==> src/rtl/i4004_clock_sequencer.sv <==
// i4004_clock_sequencer
// Two-phase non-overlapping clock and power-on-clear generator for the 4004
// core. It tracks the 8-subcycle instruction cycle (A1..X3), checks it against
// the core's SYNC, and gives the host run/halt and single-step control.
module i4004_clock_sequencer #(
  parameter int CLK1_W  = 2,
  parameter int CLK2_W  = 2,
  parameter int GAP_W   = 1,
  parameter int POC_CYC = 4
) (
  input  logic       clk,
  input  logic       rst_n,
  input  logic       run_en,
  input  logic       step_req,
  input  logic       poc_req,
  input  logic       sync_in,
  output logic       clk1_out,
  output logic       clk2_out,
  output logic       poc_out,
  output logic [2:0] subcycle,
  output logic       cycle_start,
  output logic       halted,
  output logic       step_ack,
  output logic       sync_err
);

  localparam int P     = CLK1_W + CLK2_W + 2 * GAP_W;
  localparam int PH_W  = $clog2(P);
  localparam int POC_W = $clog2(POC_CYC + 1);

  localparam logic [PH_W-1:0]  PH_LAST   = PH_W'(P - 1);
  localparam logic [PH_W-1:0]  CLK1_END  = PH_W'(CLK1_W);
  localparam logic [PH_W-1:0]  CLK2_BEG  = PH_W'(CLK1_W + GAP_W);
  localparam logic [PH_W-1:0]  CLK2_END  = PH_W'(CLK1_W + GAP_W + CLK2_W);
  localparam logic [POC_W-1:0] POC_LIMIT = POC_W'(POC_CYC);
  localparam logic [2:0]       SUB_X3    = 3'd7;

  typedef enum logic [2:0] {
    S_POC,
    S_RUN,
    S_HALT,
    S_STEP,
    S_ACK
  } state_t;

  state_t           state_q, state_d;
  logic [PH_W-1:0]  ph_cnt_q, ph_cnt_d;
  logic [2:0]       sub_q, sub_d;
  logic [POC_W-1:0] poc_cnt_q, poc_cnt_d;
  logic             clk1_q, clk1_d;
  logic             clk2_q, clk2_d;
  logic             poc_q, poc_d;
  logic             cs_q, cs_d;
  logic             halted_q, halted_d;
  logic             step_ack_q, step_ack_d;
  logic             sync_err_q, sync_err_d;

  logic             running;
  logic             ph_last;
  logic             sync_chk;
  logic             resync;
  logic [2:0]       sub_eff;
  logic             cyc_end;
  logic             advance;

  // Next-state, phase/subcycle counters and registered output values.
  // NOTE: every signal written here gets a default first, so no path leaves it
  // unassigned and no latch is inferred.
  always_comb begin
    running    = (state_q == S_POC) || (state_q == S_RUN) || (state_q == S_STEP);
    ph_last    = (ph_cnt_q == PH_LAST);

    // SYNC is only meaningful once the core is out of clear.
    sync_chk   = running && ph_last && !poc_q;
    resync     = sync_chk && sync_in && (sub_q != SUB_X3);
    sync_err_d = sync_chk && (sync_in != (sub_q == SUB_X3));

    // A resync makes the current subcycle behave as X3 for everything below.
    sub_eff    = resync ? SUB_X3 : sub_q;
    cyc_end    = ph_last && (sub_eff == SUB_X3);

    state_d    = state_q;
    poc_cnt_d  = poc_cnt_q;
    poc_d      = poc_q;
    halted_d   = halted_q;
    step_ack_d = step_ack_q;
    advance    = running;

    case (state_q)
      S_POC: begin
        if (cyc_end) begin
          if (poc_cnt_q == POC_LIMIT) begin
            poc_d = 1'b0;
            if (run_en) begin
              state_d = S_RUN;
            end else begin
              // Stop before the A1 that would otherwise start.
              state_d  = S_HALT;
              advance  = 1'b0;
              halted_d = 1'b1;
            end
          end else begin
            poc_cnt_d = poc_cnt_q + 1'b1;
          end
        end
      end
      S_RUN: begin
        if (cyc_end && !run_en) begin
          state_d  = S_HALT;
          advance  = 1'b0;
          halted_d = 1'b1;
        end
      end
      S_HALT: begin
        if (run_en) begin
          state_d  = S_RUN;
          advance  = 1'b1;
          halted_d = 1'b0;
        end else if (step_req) begin
          state_d  = S_STEP;
          advance  = 1'b1;
          halted_d = 1'b0;
        end
      end
      S_STEP: begin
        if (cyc_end) begin
          state_d    = S_ACK;
          advance    = 1'b0;
          halted_d   = 1'b1;
          step_ack_d = 1'b1;
        end
      end
      S_ACK: begin
        if (!step_req) begin
          state_d    = S_HALT;
          step_ack_d = 1'b0;
        end
      end
      default: begin
        state_d = S_POC;
      end
    endcase

    // Restarting clear keeps the phase going; a stopped sequencer resumes at A1.
    if (poc_req) begin
      state_d    = S_POC;
      poc_d      = 1'b1;
      poc_cnt_d  = '0;
      step_ack_d = 1'b0;
      halted_d   = 1'b0;
      advance    = 1'b1;
    end

    if (!advance) begin
      ph_cnt_d = ph_cnt_q;
      sub_d    = sub_eff;
    end else if (ph_last) begin
      ph_cnt_d = '0;
      sub_d    = sub_eff + 3'd1;
    end else begin
      ph_cnt_d = ph_cnt_q + 1'b1;
      sub_d    = sub_eff;
    end

    // Outputs follow the updated counters so they line up with subcycle.
    clk1_d = (ph_cnt_d < CLK1_END);
    clk2_d = (ph_cnt_d >= CLK2_BEG) && (ph_cnt_d < CLK2_END);
    cs_d   = (ph_cnt_d == '0) && (sub_d == 3'd0);
  end

  // State and output registers with synchronous active-low reset.
  // NOTE: non-blocking assignments keep every flop sampling pre-edge values.
  always_ff @(posedge clk) begin
    if (!rst_n) begin
      state_q    <= S_POC;
      ph_cnt_q   <= PH_LAST;
      sub_q      <= SUB_X3;
      poc_cnt_q  <= '0;
      clk1_q     <= 1'b0;
      clk2_q     <= 1'b0;
      poc_q      <= 1'b1;
      cs_q       <= 1'b0;
      halted_q   <= 1'b0;
      step_ack_q <= 1'b0;
      sync_err_q <= 1'b0;
    end else begin
      state_q    <= state_d;
      ph_cnt_q   <= ph_cnt_d;
      sub_q      <= sub_d;
      poc_cnt_q  <= poc_cnt_d;
      clk1_q     <= clk1_d;
      clk2_q     <= clk2_d;
      poc_q      <= poc_d;
      cs_q       <= cs_d;
      halted_q   <= halted_d;
      step_ack_q <= step_ack_d;
      sync_err_q <= sync_err_d;
    end
  end

  assign clk1_out    = clk1_q;
  assign clk2_out    = clk2_q;
  assign poc_out     = poc_q;
  assign subcycle    = sub_q;
  assign cycle_start = cs_q;
  assign halted      = halted_q;
  assign step_ack    = step_ack_q;
  assign sync_err    = sync_err_q;

endmodule

==> config.mk <==
export PLATFORM = ihp-sg13g2
export DESIGN_NAME = i4004_clock_sequencer
export DESIGN_NICKNAME = d
export VERILOG_FILES = /design/src/rtl/i4004_clock_sequencer.sv
export SDC_FILE = /design/constraint.sdc
export NUM_CORES = 1
export LEC_CHECK = 0
export ABC_AREA = 1
export BUFFER_PORTS_ARGS = -buffer_cell sg13g2_buf_2
export CAP_MARGIN = 20
export CELL_PAD_IN_SITES_DETAIL_PLACEMENT = 1
export CELL_PAD_IN_SITES_GLOBAL_PLACEMENT = 2
export CORE_UTILIZATION = 30
export DETAILED_ROUTE_END_ITERATION = 7
export PLACE_DENSITY_LB_ADDON = 0.1
export SLEW_MARGIN = 20
export SYNTH_ARGS = -nofsm -noshare
export SYNTH_HDL_FRONTEND = slang
export SYNTH_SLANG_ARGS = --single-unit
export TNS_END_PERCENT = 10
==> constraint.sdc <==
create_clock -name clk -period 1.49 [get_ports clk]
set_clock_uncertainty 0.15 [all_clocks]
set_input_delay 0.0745 -clock clk [delete_from_list [all_inputs] [get_ports clk]]
set_output_delay 0.0745 -clock clk [all_outputs]
set_load 0.03 [all_outputs]
Word level (Yosys, flattened, before mapping) --
Index checks and enable logic that the tools add are counted.
Storage, ports and cells: register bits after elaboration 19, bits in latches 0, logic and storage cells 93, output and inout port bits 10, bits in writable memories 0, memories kept 0, bits in read-only memories 0
Cells by class: bitwise gates (word level) 2, reduce and logical (&&, ||, !) cells 24, $add $sub $neg 3, multipliers 0, mux-type cells 33, shift-type cells 0, order comparisons 3, divide/modulo/power cells 0, equal/unequal tests 17
Operators with widths (number):
- $mux W3 | 12
- $mux W1 | 16
- $eq A3 B3 Y1 const B | 5
- $pmux W3 S5 | 1
- $add A3 B1 Y3 const B | 3
- $logic_and A1 B1 Y1 | 9
- $logic_not A3 Y1 | 3
- $reduce_and A3 Y1 | 3
- $ne A2 B2 Y1 const B | 4
- $pmux W1 S4 | 2
- $reduce_and A7 Y1 | 1
- $eq A3 B2 Y1 const B | 2
- $ne A3 B3 Y1 const B | 2
- $reduce_and A6 Y1 | 1
- $ne A2 B1 Y1 const B | 2
- $reduce_bool A4 Y1 | 1
- $eq A3 B1 Y1 const B | 1
- $ge A3 B2 Y1 const B | 1
- $lt A3 B2 Y1 const B | 1
- $lt A3 B3 Y1 const B | 1
- $logic_not A1 Y1 | 2
- $logic_or A1 B1 Y1 | 2
- $mux W2 | 1
- $not A1 Y1 | 2
- 4 further kinds | 4

Logic depth before layout (Yosys ltp) --
Gate-level depths: netlist of the first run.
depth in word-level cells 17, gate-level depth with buffers 16

Least setup slack after synthesis of the first run --
OpenSTA, ideal clock, no wires.
path type register to register, start register ph_cnt_q[0], end register cs_q (netlist: cycle_start), buffers on the path 1, setup slack -0.121 ns, library setup time 0.122 ns, arrival time 1.339 ns, period minus slack after synthesis 1.611 ns, stages on the path, launching flop included 14, data required time 1.218 ns, cell sequence dfrbpq_1 nand3_1 nor2_2 nand2_2 nand2_1 nand3_1 a21oi_2 nand3_1 buf_4 or2_2 nand2_2 nand2_1 nor2_1 nor2b_1
Between the ends: cells in the longest elaborated chain, start to end 15, elaborated cells between the ends (all ways) 23, classes of those cells 2 x add/sub; 2 x eq/ne; 10 x mux; 9 x reduce/logical
RTL lines:
- start, declared | line 47 | logic [PH_W-1:0] ph_cnt_q, ph_cnt_d;
- start signal, assigned | line 188 | ph_cnt_q <= ph_cnt_d;
- $eq A3 B3 Y1 | line 71 | ph_last = (ph_cnt_q == PH_LAST);
- $logic_and A1 B1 Y1 (2 in series) | line 74 | sync_chk = running && ph_last && !poc_q;
- $logic_and A1 B1 Y1 (2 in series) | line 75 | resync = sync_chk && sync_in && (sub_q != SUB_X3);
- $mux W3 | line 79 | sub_eff = resync ? SUB_X3 : sub_q;
- $eq A3 B3 Y1 | line 80 | cyc_end = ph_last && (sub_eff == SUB_X3);
- $logic_and A1 B1 Y1 | line 80
- $logic_and A1 B1 Y1 | line 108 | if (cyc_end && !run_en) begin
- $mux W1 | line 108
- $pmux W1 S4 | line 89 | case (state_q)
- $mux W1 | line 145 | if (poc_req) begin
- $mux W3 | line 154 | if (!advance) begin
- $logic_not A3 Y1 | line 168 | cs_d = (ph_cnt_d == '0) && (sub_d == 3'd0);
- $logic_and A1 B1 Y1 (*) | line 168
- end signal, assigned | line 194 | cs_q <= cs_d;
- end, declared | line 53 | logic cs_q, cs_d;
Every way passes the cells marked *; elsewhere a longest branch is shown, timed or not. A chain may end at the register's enable or synchronous reset.

Final worst setup path of the first run --
start register ph_cnt_q[1], end register cs_q (netlist: cycle_start)
The elaborated chain is that of the path after synthesis.

==> reports/results.md, run 1 <==
| Metric | Value | Unit |
| --- | --- | --- |
| Remaining antenna violation count after routing | 0 | - |
| Area growth from synthesis to layout | 43.7 | % |
| Number of top-level pins | 16 | - |
| Bufs on Longest Clock Path | 2 | - |
| Ordered list of cells on the worst path | inv_4 > nand3_1 > nor2_2 > nand2_2 > nand2_2 > nand3_1 > a21oi_2 > nand3_1 > buf_4 > buf_8 > nand3_1 > buf_1 > nand2_2 > nand2_1 > nor2_2 > nor2b_2 | - |
| All-Layer GR Usage | 4.50 | % |
| First-iteration detailed-routing DRC count | 51 | - |
| Count of buffer and inverter cells on the critical path | 4 | - |
| Violations in the final reports | negative setup slack | - |
| Ratio of cells with drive above 1 in the final layout | 21.4 | % |
| Final-stage net count | 243 | - |
| Via count of the first global-routing pass | 1257 | - |
| Highest attainable clock frequency | 592 | MHz |
| Placed cell count | 219 | - |
| Finish-stage setup viols | 12 | - |
| Number of H-tree branching levels | 2 | - |
| Netlist Area Pre-Place | 1950 | um^2 |
| Per-cell via count in the routed design | 4.72 | - |
| Area of combinational cells with multiple inputs | 904 | um^2 |
| Register bit total from synthesis | 19 | - |
| Routability congestion estimate | 0.464 | - |
| Number of hold violations in the final report | 0 | - |
| Kind of cell with the highest combined delay on the critical path | simple AND/OR/NAND/NOR gates | - |
| Number of max-slew violations in the final report | 0 | - |
| Initial cell density of the core | 32.1 | % |
| Slew at the pin with the worst max-slew slack | 0.204 | ns |
| CP Capture Type | register | - |
| Final global-route overflow total | 0 | - |
| Portion of the clock cycle consumed by the worst path in the final layout | 113 | % |
| Headroom to the max-slew limit | 91.9 | % |
| Arrival time at the worst endpoint | 1.61 | ns |
| Number of optimization iterations in the first detailed-route pass | 4 | - |
| P_leak | 0.189 | uW |
| Wire length of the first global-routing pass | 6.97 | mm |
| Clock-pin slew of the registers on the worst-case setup and hold paths | 0.04 | ns |
| Final-layout fill cell count | 478 | - |
| Synth cell types | 24 | - |
| Path type of the worst min-delay path | input port to register | - |
| Max_cap viols | 0 | - |
| Minimum setup slack in the final design | -0.198 | ns |
| Syn. warnings | 1 | - |
| Leading cell types in the layout, fill and taps excluded | sg13g2_buf_1, sg13g2_inv_1, sg13g2_tiehi | - |
| Maximum ir drop on the vdd rail | 5950 | uV |
| Die outline height | 116 | um |
| Avg Cell Area, Syn | 13.4 | um^2 |
| Insertion delay to the later sink of the worst-skew pair | 0.18 | ns |
| Pins over their fanout limit | 0 | - |
| Core Footprint | 6060 | um^2 |
| Area enclosed by the die boundary | 13400 | um^2 |
| Inserted Clock Buffers | 5 | - |
| Sequential area share after synthesis | 47.8 | % |
| Kind of critical path | register to register | - |
| Die Width | 116 | um |
| Setup crit start kind | register | - |
| Synthesized instance count | 145 | - |
| Count of placed standard cells in the final layout, fillers left out | 238 | - |
| Routed length per placed instance | 18.3 | um |
| Slowest cell on the critical path | sg13g2_dfrbpq_2 | - |
| Number of cell rows | 20 | - |
| Most used flip-flop cell after synthesis | sg13g2_dfrbpq_1 | - |
| CTS tree | done | - |
| Cell with the most instances on the worst path | sg13g2_nand3_1 | - |
| Most frequent standard cell in the layout excluding fill and tap cells | sg13g2_buf_1 | - |
| Antenna violations before repair | 0 | - |
| HPWL reported at the end of detailed placement | 3.50 | mm |
| Via total after detailed routing | 1124 | - |
| Total power density per cell area | 413 | nW/um^2 |
| CTS sink count | 19 | - |
| Fin crit period | 1.69 | ns |
| Longest individual stage delay on the worst path | 0.20 | ns |
| Remaining routing DRC violations | 0 | - |
| Sequential cell area in the final layout | 943 | um^2 |
| Maximum fanout along the worst path | 5 | - |
| Well-Tap Cells | 0 | - |
| Data required time of the worst path | 1.41 | ns |
| Run status | complete, but fails checks | - |
| Unrepaired setup endpoints after global routing | true | - |
| Maximum number of pins on one net before global-route repair | 8 | - |
| Quantity of I/O buffers inserted on ports | 15 | - |
| Cell at the root of the clock tree | sg13g2_buf_4 | - |
| Worst-case hold slack | 0.0219 | ns |
| Sum of routed wire length over all layers | 4.35 | mm |
| Antenna diode count | 0 | - |
[cells in the mapped netlist (3+ instances only)]
cell type         n  area share (%)
sg13g2_inv_1     24             6.7
sg13g2_nand2_1   22             8.2
sg13g2_dfrbpq_1  19              48
sg13g2_nor2_1    19             7.1
sg13g2_nor3_1    12             5.6
sg13g2_nand3_1   10             4.7
sg13g2_a21oi_1    8             3.7
sg13g2_o21ai_1    6             2.8
sg13g2_nand2b_1   4             1.9
sg13g2_nand2_2    3             1.7
sg13g2_nor2b_1    3             1.4
[worst register-to-register path, stage delays in order, from the launching register on]
cell and delay (ns):
sg13g2_dfrbpq_2 0.20, sg13g2_inv_4 0.02, sg13g2_nand3_1 0.11, sg13g2_nor2_2 0.08, sg13g2_nand2_2 0.09, sg13g2_nand2_2 0.05, sg13g2_nand3_1 0.12, sg13g2_a21oi_2 0.09
sg13g2_nand3_1 0.10, sg13g2_buf_4 0.12, sg13g2_buf_8 0.07, sg13g2_nand3_1 0.05, sg13g2_buf_1 0.10, sg13g2_nand2_2 0.06, sg13g2_nand2_1 0.05, sg13g2_nor2_2 0.03
sg13g2_nor2b_2 0.08
[power by group]
| part | internal [uW] | total, uW | switching [uW] |
|---|---|---|---|
| registers | 705 | 711 | 6.14 |
| clock network | 140 | 263 | 122 |
| logic | 76.1 | 183 | 106 |
| total | 921 | 1160 | 235 |
[cell families (layout without fill, tap and decap cells)]
logic type      count (synthesis)  after routing  synth area share, %
compound gates                 17             17                 8.38
xor+xnor                        1              1                0.746
buf+inv                        27            102                 8.39
flops                          19             19                 47.8
other cells                     1             19                0.373
simple gates                   80             80                 34.3
[state kept, by name (all words and copies together) (netlist names)]
| signal | cells |
|---|---|
| clk2_out | 1 |
| poc_cnt_q | 3 |
| halted | 1 |
| ph_cnt_q | 3 |
| cycle_start | 1 |
| poc_out | 1 |
| sync_err | 1 |
| step_ack | 1 |
| state_q | 3 |
| subcycle | 3 |
| clk1_out | 1 |
[cell type report]
class	count	area share [%]
repair buffers	68	20.4
clock buffers	7	3.11
clock inverters	1	0.195
multi-input cells	98	32.3
inverters	26	5.32
flip-flops and latches	19	33.7
tie cells	19	4.93
[repair_timing]
item	4_1_cts	5_1_grt
hold buffers	3	0
setup endpoints to repair	16	17
gates resized for setup	3	14
pin swaps	3	4
gates cloned	0	0
endpoints found under the hold margin	7	0
setup buffers	5	3
[stage by stage]
stage	util, %	instance area, um^2	power, uW	TNS [ns]	worst slack, ns
global placement	41.6	2520	877	-0.256	-0.0935
finish	46.2	2800	1160	-0.934	-0.198
floorplan	-	2090	809	-0.0820	-0.0820
global route	46.2	2800	1210	-3.27	-0.334
CTS	44.7	2710	1150	-0.946	-0.159
detailed placement	41.6	2520	881	-0.943	-0.174
[path summary, 6_finish.rpt]
| check | startpoint | end | slack, ns | cells past startpoint |
|---|---|---|---|---|
| setup / recovery | ph_cnt_q[1] | cycle_start | -0.20 | 16 |
| hold / removal | poc_req | state_q[2] | 0.02 | 4 |
| setup reg to reg | ph_cnt_q[1] | cycle_start | -0.20 | 16 |
| hold reg to reg | step_ack | step_ack | 0.14 | 2 |
[routing by layer]
metal	track usage [%]	wire (um)	vias to the layer above
Metal1	-	-	644
Metal2	11.3	2530	480
Metal3	7.18	1820	0
Metal4	0	0	0
Metal5	0	0	-
Note: power is estimated with default switching activity, not from simulation.
==> run 2: changes to the inputs <==
--- a/config.mk
+++ b/config.mk
@@ -15,3 +15,2 @@
 export PLACE_DENSITY_LB_ADDON = 0.1
-export SLEW_MARGIN = 20
 export SYNTH_ARGS = -nofsm -noshare
==> constraint.sdc (replaced) <==
create_clock -name clk -period 1.49 [get_ports clk]
set_clock_uncertainty 0.15 [all_clocks]
set_input_delay 0.298 -clock clk [delete_from_list [all_inputs] [get_ports clk]]
set_output_delay 0.298 -clock clk [all_outputs]
set_load 0.03 [all_outputs]
==> run 2 against run 1 <==
The flow still finishes with violations (negative setup slack); critical path type unchanged; highest routed layer is now Metal4; routed wire length shrank 3.4%; maximum frequency rose by 0.91%; sequential power hardly changed; cell count grew 1.7%; largest cell class unchanged.
==> reports/results.md, run 2 (same netlist as run 1, synthesis figures left out) <==
| Metric | Value | Unit | vs previous |
| --- | --- | --- | --- |
| Number of cell rows | 20 | - | unchanged |
| Count of placed standard cells in the final layout, fillers left out | 242 | - | +1.7% |
| Antenna diode count | 0 | - | unchanged |
| Die outline height | 116 | um | unchanged |
| Pins over their fanout limit | 0 | - | unchanged |
| Core Footprint | 6060 | um^2 | unchanged |
| Switching pwr | 234 | uW | -0.23% |
| HPWL reported at the end of detailed placement | 3.42 | mm | -2.3% |
| Area of combinational cells with multiple inputs | 887 | um^2 | -1.8% |
| Area enclosed by the die boundary | 13400 | um^2 | unchanged |
| Clock-pin slew of the registers on the worst-case setup and hold paths | 0.04 | ns | about the same |
| Share of the core filled with cells | 45.7 | % | -0.48 points |
| DRT Metal2 WL | 2.43 | mm | -4.1% |
| Final-stage net count | 247 | - | +1.6% |
| Insertion delay to the later sink of the worst-skew pair | 0.19 | ns | about the same |
| Routability congestion estimate | 0.464 | - | about the same |
| Highest attainable clock frequency | 598 | MHz | +0.91% |
| Finish-stage setup viols | 15 | - | +3 |
| Path type of the worst min-delay path | register to register | - |  |
| Beginning of the worst register-to-register path | ph_cnt_q[1] | - |  |
| Slowest cell on the critical path | sg13g2_dfrbpq_2 | - |  |
| Number of H-tree branching levels | 2 | - | unchanged |
| Maximum ir drop on the vdd rail | 4460 | uV | -25% |
| Part of the power in combinational logic | 15.5 | % | -0.3 points |
| Number of hold violations in the final report | 0 | - | unchanged |
| Arrival time at the worst endpoint | 1.60 | ns | about the same |
| Number of max-slew violations in the final report | 0 | - | unchanged |
| Total power density per cell area | 417 | nW/um^2 | +0.89% |
| Max_cap viols | 0 | - | unchanged |
| Routed length per placed instance | 17.4 | um | -5.0% |
| Portion of the clock cycle consumed by the worst path in the final layout | 112 | % | -1.0 points |
| First-iteration detailed-routing DRC count | 51 | - | unchanged |
| Leading cell types in the layout, fill and taps excluded | sg13g2_buf_1, sg13g2_inv_1, sg13g2_tiehi, sg13g2_buf_2, sg13g2_nor2_1 | - |  |
| Most frequent standard cell in the layout excluding fill and tap cells | sg13g2_buf_1 | - |  |
| Run status | complete, but fails checks | - |  |
| Clk network pwr share | 22.9 | % | +0.2 points |
| Violations in the final reports | negative setup slack | - |  |
| Sequential cell area in the final layout | 942 | um^2 | -0.19% |
| Bufs on Longest Clock Path | 2 | - | unchanged |
| Well-Tap Cells | 0 | - | unchanged |
| Inserted Clock Buffers | 5 | - | unchanged |
| Fin crit period | 1.67 | ns | -0.0153 ns |
| Maximum fanout along the worst path | 4 | - | -1 |
| Area growth from synthesis to layout | 42.2 | % |  |
| Kind of critical path | register to register | - |  |
| Cell at the root of the clock tree | sg13g2_buf_4 | - |  |
| Final global-route overflow total | 0 | - | unchanged |
| Sequential cell fraction of total power | 61.6 | % | about the same |
| Initial cell density of the core | 32.1 | % | unchanged |
| Switching Share | 20.3 | % | about the same |
| Start point of the critical path | ph_cnt_q[1] | - |  |
| Slew at the pin with the worst max-slew slack | 0.195 | ns | -0.00902 ns |
| Maximum number of pins on one net before global-route repair | 8 | - | unchanged |
| Headroom to the max-slew limit | 92.2 | % | +0.36 points |
| Die Width | 116 | um | unchanged |
| Via total after detailed routing | 1133 | - | +0.80% |
| Worst setup timing slack at the placement stage | -0.254 | ns | -0.0798 ns |
| P_leak | 0.188 | uW | -0.67% |
| Via count of the first global-routing pass | 1221 | - | -2.9% |
| CTS sink count | 19 | - | unchanged |
| Total length of routed Metal4 wires | 58 | um | +58 um |
| Ordered list of cells on the worst path | inv_4 > nand3_1 > nor2_2 > nand2_2 > a21oi_1 > nand3_1 > nand2_1 > nand3_1 > buf_2 > nand2_2 > buf_1 > buf_1 > nand2_2 > nand2_1 > nor2_1 > nor2b_1 | - |  |
| Startpoint of the tightest hold check path | halted | - |  |
| Minimum setup slack in the final design | -0.183 | ns | +0.0153 ns |
| Data required time of the worst path | 1.42 | ns | about the same |
| Placed cell count | 224 | - | +2.3% |
| Setup crit start kind | register | - |  |
| Number of top-level pins | 16 | - | unchanged |
| Remaining antenna violation count after routing | 0 | - | unchanged |
| Total Metal3 wirelength after detailed routing | 1.71 | mm | -5.8% |
| Overall power after layout | 1150 | uW | -0.16% |
| Wire length of the first global-routing pass | 6.90 | mm | -1.0% |
| Sum of routed wire length over all layers | 4.20 | mm | -3.4% |
| Power Internal | 920 | uW | -0.14% |
| Per-cell via count in the routed design | 4.68 | - | -0.87% |
| Number of optimization iterations in the first detailed-route pass | 4 | - | unchanged |
| All-Layer GR Usage | 4.60 | % | +0.11 points |
| Unrepaired setup endpoints after global routing | true | - |  |
| Ratio of cells with drive above 1 in the final layout | 20.7 | % | -0.77 points |
| Final-layout fill cell count | 486 | - | +1.7% |
| CP Capture Type | register | - |  |
| Quantity of I/O buffers inserted on ports | 15 | - | unchanged |
| CTS tree | done | - |  |
| Longest individual stage delay on the worst path | 0.20 | ns | about the same |
| Remaining routing DRC violations | 0 | - | unchanged |
| Antenna violations before repair | 0 | - | unchanged |
[run 2: cell types whose count changed in the layout (fill, tap and decap cells not counted), sizes merged]
cell	before	now
buf	72	79
dlygate4sd3	3	0
[run 2: path summary, 6_finish.rpt]
path	endpoint	slack, ns	cells after the start
worst max-delay path	cycle_start	-0.18	16
worst min-delay path	halted	0.14	2
worst max register to register	cycle_start	-0.18	16
worst min register to register	halted	0.14	2
[run 2: area by class of cell]
cell class              count  share of cell area [%]
multi-input cells          98                    32.0
clock inverters             1                   0.197
repair buffers             72                    20.1
inverters                  26                    5.50
clock buffers               7                    3.15
tie cells                  19                    4.98
flip-flops and latches     19                    34.0
[run 2: timing repair]
action | in CTS | in global routing
endpoints found under the setup margin | 14 | 17
endpoints found under the hold margin | 0 | 0
pin swaps | 7 | 5
setup buffers | 7 | 3
resized for setup | 10 | 6
hold buffers | 0 | 0
[run 2: worst max-delay path, delay by kind of cell (launching register included)]
| family | cells | cell delay (ns) |
|---|---|---|
| AOI/OAI and AO/OA | 1 | 0.11 |
| buffers and inverters | 4 | 0.29 |
| and+or+nand+nor | 11 | 0.81 |
| DFF | 1 | 0.20 |
[run 2: per-stage QoR]
stage	hold WS [ns]	area, um^2	TNS, ns
6_report	0.140	2770	-1.19
5_1_grt	0.155	2770	-4.10
4_1_cts	0.146	2730	-1.63
3_5_place_dp	0.133	2550	-2.07
3_3_place_gp	0.126	2550	-1.16
2_1_floorplan	0.134	2090	-0.0820
[run 2: power groups by stage]
stage,Clock [uW],Sequential (uW),Combinational (uW)
CTS,277,711,176
global placement,0,719,158
floorplan,0,733,76.1
global route,297,712,205
detailed placement,0,720,164
finish,264,711,179
[run 2: routing by layer]
layer   track usage, %  share of wire (%)  vias to the layer above
Metal1               -                  -                      649
Metal2            12.4                 58                      477
Metal3            6.79                 41                        7
Metal4               0                1.4                        0
Metal5               0                  0                        -
==> run 3: changes to the inputs <==
MAX_ROUTING_LAYER = Metal4   (was not set)
==> run 3 against run 2 <==
The flow still finishes with violations (negative setup slack); count of clock-buffer cells in the layout is the same; setup slack lost 0.00081 ns; routed wire length is essentially flat; via count shrank 0.88%; power is essentially flat; critical endpoint unchanged; clock power is essentially flat; largest power group unchanged; first-iteration DRC count shrank 22%.
==> reports/results.md, run 3 (same netlist as run 1, synthesis figures left out) <==
| Metric | Value | Unit | vs previous |
| --- | --- | --- | --- |
| CTS tree | done | - |  |
| Number of hold violations in the final report | 0 | - | unchanged |
| Well-Tap Cells | 0 | - | unchanged |
| Fin crit period | 1.67 | ns | +0.000806 ns |
| Cell at the root of the clock tree | sg13g2_buf_4 | - |  |
| Ratio of cells with drive above 1 in the final layout | 20.7 | % | unchanged |
| P_leak | 0.188 | uW | unchanged |
| Slew at the pin with the worst max-slew slack | 0.195 | ns | -0.000176 ns |
| Maximum fanout along the worst path | 4 | - | unchanged |
| CTS sink count | 19 | - | unchanged |
| Pins over their fanout limit | 0 | - | unchanged |
| Antenna violations before repair | 0 | - | unchanged |
| Minimum setup slack in the final design | -0.184 | ns | -0.000806 ns |
| Bufs on Longest Clock Path | 2 | - | unchanged |
| Sum of routed wire length over all layers | 4.20 | mm | about the same |
| Highest attainable clock frequency | 597 | MHz | about the same |
| Leading cell types in the layout, fill and taps excluded | sg13g2_buf_1, sg13g2_inv_1, sg13g2_tiehi, sg13g2_buf_2, sg13g2_nor2_1 | - |  |
| Placed cell count | 224 | - | unchanged |
| Final-stage net count | 247 | - | unchanged |
| Arrival time at the worst endpoint | 1.60 | ns | about the same |
| Routed length per placed instance | 17.3 | um | about the same |
| Number of optimization iterations in the first detailed-route pass | 4 | - | unchanged |
| Max_cap viols | 0 | - | unchanged |
| Headroom to the max-slew limit | 92.2 | % | about the same |
| Setup crit start kind | register | - |  |
| Via total after detailed routing | 1123 | - | -0.88% |
| Die Width | 116 | um | unchanged |
| Kind of critical path | register to register | - |  |
| Insertion delay to the later sink of the worst-skew pair | 0.19 | ns | about the same |
| Violations in the final reports | negative setup slack | - |  |
| Count of placed standard cells in the final layout, fillers left out | 242 | - | unchanged |
| Initial cell density of the core | 32.1 | % | unchanged |
| First-iteration detailed-routing DRC count | 40 | - | -22% |
| Area enclosed by the die boundary | 13400 | um^2 | unchanged |
| Unrepaired setup endpoints after global routing | true | - |  |
| Finish-stage setup viols | 15 | - | unchanged |
| Core Footprint | 6060 | um^2 | unchanged |
| Wire length of the first global-routing pass | 6.90 | mm | +0.10% |
| Data required time of the worst path | 1.42 | ns | about the same |
| Worst-case hold slack | 0.140 | ns | +0.000421 ns |
| CP Capture Type | register | - |  |
| Inserted Clock Buffers | 5 | - | unchanged |
| Portion of the clock cycle consumed by the worst path in the final layout | 112 | % | about the same |
| Via count of the first global-routing pass | 1233 | - | +0.98% |
| Remaining routing DRC violations | 0 | - | unchanged |
| All-Layer GR Usage | 6.42 | % | +1.8 points |
| Final TNS setup | -1.20 | ns | -0.00630 ns |
| Remaining antenna violation count after routing | 0 | - | unchanged |
| Share of the core filled with cells | 45.7 | % | unchanged |
| Total power density per cell area | 417 | nW/um^2 | about the same |
| Number of cell rows | 20 | - | unchanged |
| Clock-pin slew of the registers on the worst-case setup and hold paths | 0.04 | ns | about the same |
| Run status | complete, but fails checks | - |  |
| Path type of the worst min-delay path | register to register | - |  |
| Maximum ir drop on the vdd rail | 4460 | uV | +0.11% |
| Die outline height | 116 | um | unchanged |
| HPWL reported at the end of detailed placement | 3.42 | mm | unchanged |
| Antenna diode count | 0 | - | unchanged |
| Number of max-slew violations in the final report | 0 | - | unchanged |
| Final-layout fill cell count | 486 | - | unchanged |
| Most frequent standard cell in the layout excluding fill and tap cells | sg13g2_buf_1 | - |  |
| Maximum number of pins on one net before global-route repair | 8 | - | unchanged |
| Quantity of I/O buffers inserted on ports | 15 | - | unchanged |
| Overall power after layout | 1150 | uW | about the same |
| Per-cell via count in the routed design | 4.64 | - | -0.88% |
| Number of H-tree branching levels | 2 | - | unchanged |
| Final global-route overflow total | 0 | - | unchanged |
| Area growth from synthesis to layout | 42.2 | % | unchanged |
| Number of top-level pins | 16 | - | unchanged |
| Routability congestion estimate | 0.569 | - | +23% |
[run 3: path summary, 6_finish.rpt]
check | cells past startpoint | from | slack (ns) | end
hold / removal | 2 | step_ack | 0.14 | step_ack
setup / recovery | 16 | ph_cnt_q[1] | -0.18 | cycle_start
setup reg to reg | 16 | ph_cnt_q[1] | -0.18 | cycle_start
hold reg to reg | 2 | step_ack | 0.14 | step_ack
[run 3: metal layers]
metal	vias up	GRT usage, %	wire (um)	share of wire [%]
Metal1	648	-	-	-
Metal5	-	-	0	0
Metal3	6	6.79	1710	41
Metal4	0	0	45	1.1
Metal2	469	12.4	2440	58
[run 3: layout make-up]
class	instances	area (um^2)	share of cell area, %
Timing Repair Buffer	72	557	20.1
Tie cell	19	138	4.98
Inverter	26	152	5.50
Multi-Input combinational cell	98	887	32.0
Clock inverter	1	5.44	0.197
Clock buffer	7	87.1	3.15
Sequential cell	19	942	34.0
[run 3: power by group]
part           internal [uW]  switching (uW)
Sequential               705            6.70
Combinational           74.9             104
Clock                    140             123
[run 3: metrics by stage]
stage	setup WS [ns]	instance area [um^2]
after floorplan	-0.0820	2090
after global placement	-0.173	2550
after detailed placement	-0.254	2550
after CTS	-0.193	2730
after global routing	-0.389	2770
final	-0.184	2770
[run 3: timing repair]
item,CTS,global route
setup buffers,7,3
resized for setup,10,6
cloned,0,0
hold buffers,0,0
endpoints found under the hold margin,0,0
pin swaps,7,5
setup endpoints to repair,14,17
[run 3: critical path, stage by stage, from the launching register on]
cell	delay (ns)
sg13g2_dfrbpq_2	0.20
sg13g2_inv_4	0.02
sg13g2_nand3_1	0.13
sg13g2_nor2_2	0.08
sg13g2_nand2_2	0.09
sg13g2_a21oi_1	0.11
sg13g2_nand3_1	0.08
sg13g2_nand2_1	0.06
sg13g2_nand3_1	0.13
sg13g2_buf_2	0.13
sg13g2_nand2_2	0.05
sg13g2_buf_1	0.07
sg13g2_buf_1	0.07
sg13g2_nand2_2	0.05
sg13g2_nand2_1	0.04
sg13g2_nor2_1	0.03
sg13g2_nor2b_1	0.07
